--- src/rtl/regfile_wb_arbiter.sv ---
// regfile_wb_arbiter
// Two write-back producers (ALU, LSU) share the single RegisterFile write port.
// Each producer has its own small FIFO. A round-robin arbiter pops at most one
// FIFO head per cycle into a registered write stage. Writes to x0 complete the
// handshake but are never enqueued, so they can never reach the RegisterFile.
module regfile_wb_arbiter #(
    parameter int DEPTH  = 2,
    parameter int DATA_W = 32,
    parameter int ADDR_W = 5
) (
    input  logic              clk,
    input  logic              rstn,
    input  logic              AluValid,
    output logic              AluReady,
    input  logic [ADDR_W-1:0] AluAddr,
    input  logic [DATA_W-1:0] AluData,
    input  logic              LsuValid,
    output logic              LsuReady,
    input  logic [ADDR_W-1:0] LsuAddr,
    input  logic [DATA_W-1:0] LsuData,
    output logic              WriteEn,
    output logic [ADDR_W-1:0] WriteAddr,
    output logic [DATA_W-1:0] WriteData,
    output logic              Busy
);

    localparam int PW = (DEPTH > 1) ? $clog2(DEPTH) : 1;
    localparam int CW = PW + 1;
    localparam logic [CW-1:0] FULL_CNT = CW'(DEPTH);
    localparam logic [CW-1:0] CNT_ONE  = CW'(1);
    localparam logic [CW-1:0] CNT_ZERO = CW'(0);
    localparam logic [PW-1:0] PTR_ONE  = PW'(1);
    localparam logic [PW-1:0] PTR_ZERO = PW'(0);

    // Index 0 is the ALU queue, index 1 is the LSU queue.
    logic [ADDR_W-1:0] addr_mem_r [2][DEPTH];
    logic [DATA_W-1:0] data_mem_r [2][DEPTH];
    logic [PW-1:0]     rd_ptr_r   [2];
    logic [PW-1:0]     wr_ptr_r   [2];
    logic [CW-1:0]     count_r    [2];

    logic [ADDR_W-1:0] in_addr_s [2];
    logic [DATA_W-1:0] in_data_s [2];
    logic [1:0]        in_valid_s;
    logic [1:0]        ready_s;
    logic [1:0]        push_s;
    logic [1:0]        pop_s;
    logic [1:0]        not_empty_s;
    logic              grant_valid_s;
    logic              grant_sel_s;   // 0 = ALU, 1 = LSU
    logic              rr_last_r;     // requester granted most recently

    assign in_addr_s[0] = AluAddr;
    assign in_addr_s[1] = LsuAddr;
    assign in_data_s[0] = AluData;
    assign in_data_s[1] = LsuData;
    assign in_valid_s   = {LsuValid, AluValid};

    // Ready reflects only fullness; a pop in the same cycle does not reopen a full queue.
    always_comb begin
        for (int i = 0; i < 2; i++) begin
            ready_s[i]     = (count_r[i] != FULL_CNT);
            not_empty_s[i] = (count_r[i] != CNT_ZERO);
            // x0 writes are accepted but dropped here rather than queued.
            push_s[i]      = in_valid_s[i] & ready_s[i] &
                             (in_addr_s[i] != {ADDR_W{1'b0}});
        end
    end

    assign AluReady = ready_s[0];
    assign LsuReady = ready_s[1];

    // Round-robin choice between the two FIFO heads; a lone requester always wins.
    always_comb begin
        grant_valid_s = 1'b0;
        grant_sel_s   = 1'b0;
        case (not_empty_s)
            2'b11: begin
                grant_valid_s = 1'b1;
                grant_sel_s   = ~rr_last_r;
            end
            2'b01: begin
                grant_valid_s = 1'b1;
                grant_sel_s   = 1'b0;
            end
            2'b10: begin
                grant_valid_s = 1'b1;
                grant_sel_s   = 1'b1;
            end
            default: begin
                grant_valid_s = 1'b0;
                grant_sel_s   = 1'b0;
            end
        endcase
    end

    assign pop_s[0] = grant_valid_s & ~grant_sel_s;
    assign pop_s[1] = grant_valid_s &  grant_sel_s;

    // Per-requester FIFO storage, pointers and occupancy.
    always_ff @(posedge clk or negedge rstn) begin
        if (!rstn) begin
            for (int i = 0; i < 2; i++) begin
                rd_ptr_r[i] <= PTR_ZERO;
                wr_ptr_r[i] <= PTR_ZERO;
                count_r[i]  <= CNT_ZERO;
                for (int j = 0; j < DEPTH; j++) begin
                    addr_mem_r[i][j] <= {ADDR_W{1'b0}};
                    data_mem_r[i][j] <= {DATA_W{1'b0}};
                end
            end
        end else begin
            for (int i = 0; i < 2; i++) begin
                if (push_s[i]) begin
                    addr_mem_r[i][wr_ptr_r[i]] <= in_addr_s[i];
                    data_mem_r[i][wr_ptr_r[i]] <= in_data_s[i];
                    wr_ptr_r[i]                <= wr_ptr_r[i] + PTR_ONE;
                end
                if (pop_s[i]) begin
                    rd_ptr_r[i] <= rd_ptr_r[i] + PTR_ONE;
                end
                case ({push_s[i], pop_s[i]})
                    2'b10:   count_r[i] <= count_r[i] + CNT_ONE;
                    2'b01:   count_r[i] <= count_r[i] - CNT_ONE;
                    default: count_r[i] <= count_r[i];
                endcase
            end
        end
    end

    // Registered write stage feeding the RegisterFile, plus round-robin history.
    always_ff @(posedge clk or negedge rstn) begin
        if (!rstn) begin
            WriteEn   <= 1'b0;
            WriteAddr <= {ADDR_W{1'b0}};
            WriteData <= {DATA_W{1'b0}};
            rr_last_r <= 1'b1;
        end else begin
            WriteEn <= grant_valid_s;
            if (grant_valid_s) begin
                WriteAddr <= addr_mem_r[grant_sel_s][rd_ptr_r[grant_sel_s]];
                WriteData <= data_mem_r[grant_sel_s][rd_ptr_r[grant_sel_s]];
                rr_last_r <= grant_sel_s;
            end else begin
                WriteAddr <= WriteAddr;
                WriteData <= WriteData;
                rr_last_r <= rr_last_r;
            end
        end
    end

    assign Busy = not_empty_s[0] | not_empty_s[1] | WriteEn;

endmodule
--- config.mk ---
export PLATFORM = ihp-sg13g2
export DESIGN_NAME = regfile_wb_arbiter
export DESIGN_NICKNAME = d
export VERILOG_FILES = /design/src/rtl/regfile_wb_arbiter.sv
export SDC_FILE = /design/constraint.sdc
export NUM_CORES = 1
export LEC_CHECK = 0
export BUFFER_PORTS_ARGS = -buffer_cell sg13g2_buf_2
export CELL_PAD_IN_SITES_DETAIL_PLACEMENT = 0
export CELL_PAD_IN_SITES_GLOBAL_PLACEMENT = 1
export CORE_UTILIZATION = 40
export DETAILED_ROUTE_END_ITERATION = 10
export GPL_TIMING_DRIVEN = 1
export MAX_ROUTING_LAYER = Metal4
export PLACE_DENSITY = 0.72
export REMOVE_ABC_BUFFERS = 1
export SETUP_SLACK_MARGIN = 0.1
export SYNTH_ARGS = -nofsm -noshare
export SYNTH_HDL_FRONTEND = slang
export SYNTH_SLANG_ARGS = --single-unit
--- constraint.sdc ---
create_clock -name clk -period 3.7 [get_ports clk]
set_clock_uncertainty 0.15 [all_clocks]
set_input_delay 0.555 -clock clk [delete_from_list [all_inputs] [get_ports clk]]
set_output_delay 0.555 -clock clk [all_outputs]
set_load 0.01 [all_outputs]
* Word level (Yosys, flattened, before mapping) *
Cells that the tools add are included.

word-level totals
  register bits after elaboration = 195
  output and inout bits = 41
  logic and storage cells = 95

cells by class
  mux-type cells = 31
  order comparisons = 6
  reductions and logical operators = 9
  bitwise gates (word level) = 14
  equality and inequality tests = 9
  $add $sub $neg = 8

operators with widths
  operator             number
  $mux 64              3
  $mux 32              5
  $bwmux 64            2
  $demux 32 s1         2
  $mux 10              3
  $mux 5               5
  $bwmux 10            2
  $demux 5 s1          2
  $reduce_bool 5->1    2
  $eq 2x2->1 const B   4
  $ge 2x2->1 const B   4
  $not 1->2            4
  $pmux 2 s2           2
  $reduce_bool 2->1    4
  $and 1x1->1          6
  $eq 2x1->1 const B   3
  $add 1x1->1 const B  4
  $add 2x1->2 const B  2
  $lt 2x1->1 const B   2
  $mux 1               4
  $ne 2x2->1 const B   2
  $sub 2x1->2 const B  2
  $reduce_or 3->1      1
  $logic_and 1x1->1    2
  other kinds (3)      5

* Logic depth before layout (Yosys ltp) *
  word-level depth = 11
  mapped depth = 8
  depth with buffers taken out = 5

* Worst setup path before layout *
Ideal clock, no wire load.

  path kind = input port to flip-flop
  start point = in AluAddr[3]
  end point = reg data_mem_r[112] (netlist name)
  arrival = 1.357 ns
  library setup time = 0.122 ns
  cell stages on the path = 8
  slack = 2.072 ns
  cell sequence = nor4_2 -> a21o_2 -> buf_8 -> or3_1 -> buf_8 -> buf_16 -> buf_16 -> mux2_1

on the way
  word-level cells in the longest chain between the ends = 2

ends and longest elaborated chain
  element                          line  source
  from (decl)                      15    input logic [ADDR_W-1:0] AluAddr,
  $reduce_bool 5->1                66    (in_addr_s[i] != {ADDR_W{1'b0}});
  $and 1x1->1                      65    push_s[i] = in_valid_s[i] & ready_s[i] &
  to (signal, indexed assignment)  109   data_mem_r[i][j] <= {DATA_W{1'b0}};
  to (signal, indexed assignment)  116   data_mem_r[i][wr_ptr_r[i]] <= in_data_s[i];
  to (decl)                        37    logic [DATA_W-1:0] data_mem_r [2][DEPTH];

Every way passes these cells.
A chain may end at the register's enable or synchronous reset.

* Worst setup path after layout *
  start point = reg count_r[0] (netlist name)
  end point = out Busy

on the way
  word-level cells in the longest chain between the ends = 3

ends and longest elaborated chain
  element                            line  source
  from (decl)                        40    logic [CW-1:0] count_r [2];
  from (signal, indexed assignment)  123   2'b10: count_r[i] <= count_r[i] + CNT_ONE;
  from (signal, indexed assignment)  124   2'b01: count_r[i] <= count_r[i] - CNT_ONE;
  from (signal, indexed assignment)  125   default: count_r[i] <= count_r[i];
  $reduce_bool 2->1                  63    not_empty_s[i] = (count_r[i] != CNT_ZERO);
  $or 1x1->1 (2 in series)           152   assign Busy = not_empty_s[0] | not_empty_s[1] | WriteEn;
  to (decl)                          24    output logic Busy

Every way passes these cells.

==> results_dict.tcl <==
set metrics [dict create \
    status "finished, violations left" \
    violations "max-fanout violations" \
    ys_types 31 \
    grt_overflow_total 0 \
    multiInputGateArea_mm2 0.00540 \
    crit_path_start_kind "flip-flop" \
    max_slew.worst_pin.slew_ns 0.675 \
    num_antenna_cells 0 \
    vias 5712 \
    drc 0 \
    io_pins 119 \
    yosysTopAreaCell "dfrbpq_1" \
    endpoint_kind "output pin" \
    final-setup-viol-count 0 \
    clk_latency_ns 0.38 \
    ctsResizeCount 0 \
    core_mm2 0.0392 \
    synth_ff_type "dfrbpq_1" \
    ys_warn_count 1 \
    synth_comb_area_leader "multiplexers" \
    fillers 2184 \
    port_buffers 118 \
    finalMaxSlewViolations 0 \
    initial_core_util_pct 40.8 \
    tap_cells 0 \
    rsz0062_at_grt "false" \
    worst-path-max-fanout 6 \
    tritoncts "built" \
    gp_congestion 0.610 \
    die_h_um 235 \
    wl_per_cell_um 33.5 \
    dp_cells 834 \
    routed_wl_um 29600 \
    drive_gt1_share_pct 20.7 \
    drt-initial-drc-count 186 \
    yosys.area_share.simple_pct 6.23 \
    layout.nets 963 \
    netlist_top_cells_area "dfrbpq_1 60%, mux2_1 20%, a221oi_1 3.5%" \
    hold_buffers 0 \
    grt_pass1_vias 6368 \
    clockBufferDepth 3 \
    slew_headroom_pct 73.1 \
    fin_setup_tns_ns 0 \
    synth_xor_area_share_pct 0.272 \
    grt.total_usage_pct 9.98 \
    layout-area-overhead-vs-synth_pct 15.6 \
    synth_most_common_cell "dfrbpq_1" \
    grt_max_degree 17 \
    path_clk_slew_ns 0.03 \
    synth.top_cell.area_share_pct 59.8 \
    arrival_ns 1.24 \
    synth_cells 672 \
    drv_fanout 1 \
    min_path_type "flip-flop to flip-flop" \
    synth_common_cells "195 x dfrbpq_1, 176 x mux2_1, 45 x inv_1, 40 x a21oi_1" \
    place.detailed.hpwl_um 23000 \
    cts.sinks 195 \
    p_per_area_mw_per_mm2 489 \
    ir_drop_uv 4960 \
    synth.area.mux_share_pct 21.1 \
    path_class "flip-flop to output pin" \
    netlist_area_mm2 0.0160 \
    synth_seq_cells 195 \
    final_min_period_over_clock_period_pct 52.5 \
    drtPass1Iterations 4 \
    synth_seq_area_share_pct 59.8 \
    layoutNonFillerInstCount 886 \
    hold_viol_final 0 \
    synth_compound_area_share_pct 6.19 \
    synth.avg_cell_area_um2 23.8 \
    die_w_um 235 \
    leakage_nw 1430 \
    fp.dieArea_mm2 0.0552 \
    fin_crit_ns 1.94 \
    htree_levels 5 \
    via_per_inst 6.45 \
    cts_setup_buffers 0 \
    worst_ep_required_time_ns 2.99 \
    drv_cap 0 \
    seqCellArea_mm2 0.00955 \
    row_count 52 \
    ant_nets 0 \
    numCtsBuffers 49 \
    root_buffer "buf_8" \
    grt_pass1_wl_um 45800 \
    fmax_mhz 515 \
    antenna_found_initial 0 \
]
## cell usage in the layout (no fill, tap or decap), types with 5 or more instances in the layout
master / netlist / layout
mux2_1: 176 / 176
nor2_1: 5 / 5
inv_1: 45 / 48
a221oi_1: 38 / 38
a21oi_1: 40 / 40
o21ai_1: 5 / 5
buf_16: 3 / 16
buf_8: 16 / 33
nor2b_1: 39 / 39
mux2_2: 9 / 9
nor3_1: 39 / 39
dfrbpq_1: 195 / 195
nand2_1: 8 / 8
buf_2: 16 / 120
buf_1: 13 / 92
## critical path: stages (launching register included)
cell and delay (ns):
dfrbpq_1 0.22, nor2_1 0.15, and2_1 0.28, nand2b_1 0.11
buf_2 0.10
## routing by layer
metal | GRT usage, % | wire, µm
Metal3 | 12.4 | 14000
Metal2 | 16.8 | 15400
Metal5 | - | 0
Metal4 | 0.0473 | 245
## where the power goes
part,switching [mW],internal [mW]
sequential,0.373,4.36
combinational,1.06,1.32
clock,0.639,1.29
## per-stage QoR
stage | util, % | setup slack [ns] | area (µm²) | power [mW] | hold slack, ns
final | 47.2 | 1.76 | 18500 | 9.04 | 0.142
after global routing | 47.2 | 1.58 | 18500 | 9.49 | 0.164
after CTS | 47.2 | 1.72 | 18500 | 9.11 | 0.146
after detailed placement | 43.3 | 1.39 | 17000 | 7.16 | 0.138
after global placement | 43.3 | 1.42 | 17000 | 7.08 | 0.136
after floorplan | - | 0.832 | 15200 | 6.46 | 0.118
## final timing paths
kind                       slack, ns   startpoint  cells after the start               to
hold reg to reg                 0.14  wr_ptr_r[0]                      1      wr_ptr_r[0]
setup reg to reg                1.77   count_r[2]                      6   data_mem_r[84]
min in group asynchronous       0.39         rstn                      2  data_mem_r[107]
hold / removal                  0.14  wr_ptr_r[0]                      1      wr_ptr_r[0]
max in group asynchronous       2.23         rstn                      5   data_mem_r[61]
setup / recovery                1.76   count_r[0]                      4             Busy
## final cells by class
class / instances / area share, %
multi-input cells: 382 / 29.2
clock buffers: 49 / 8.14
repair buffers: 212 / 9.51
inverters: 45 / 1.33
clock inverters: 3 / 0.0884
flip-flops and latches: 195 / 51.7
## flip-flops by register name, indices dropped and copies added (netlist names)
register / count
addr_mem_r: 20
WriteEn: 1
count_r: 4
rd_ptr_r: 2
WriteData: 32
rr_last_r: 1
data_mem_r: 128
wr_ptr_r: 2
WriteAddr: 5
## kinds of logic (layout without fill, tap and decap cells)
logic type	Yosys count	in the layout
DFF	195	195
muxes	185	185
and+or+nand+nor	109	109
buffers and inverters	95	309
AOI/OAI and AO/OA	85	85
xor gates and xnor gates	3	3
(Power assumes the default switching activity.)
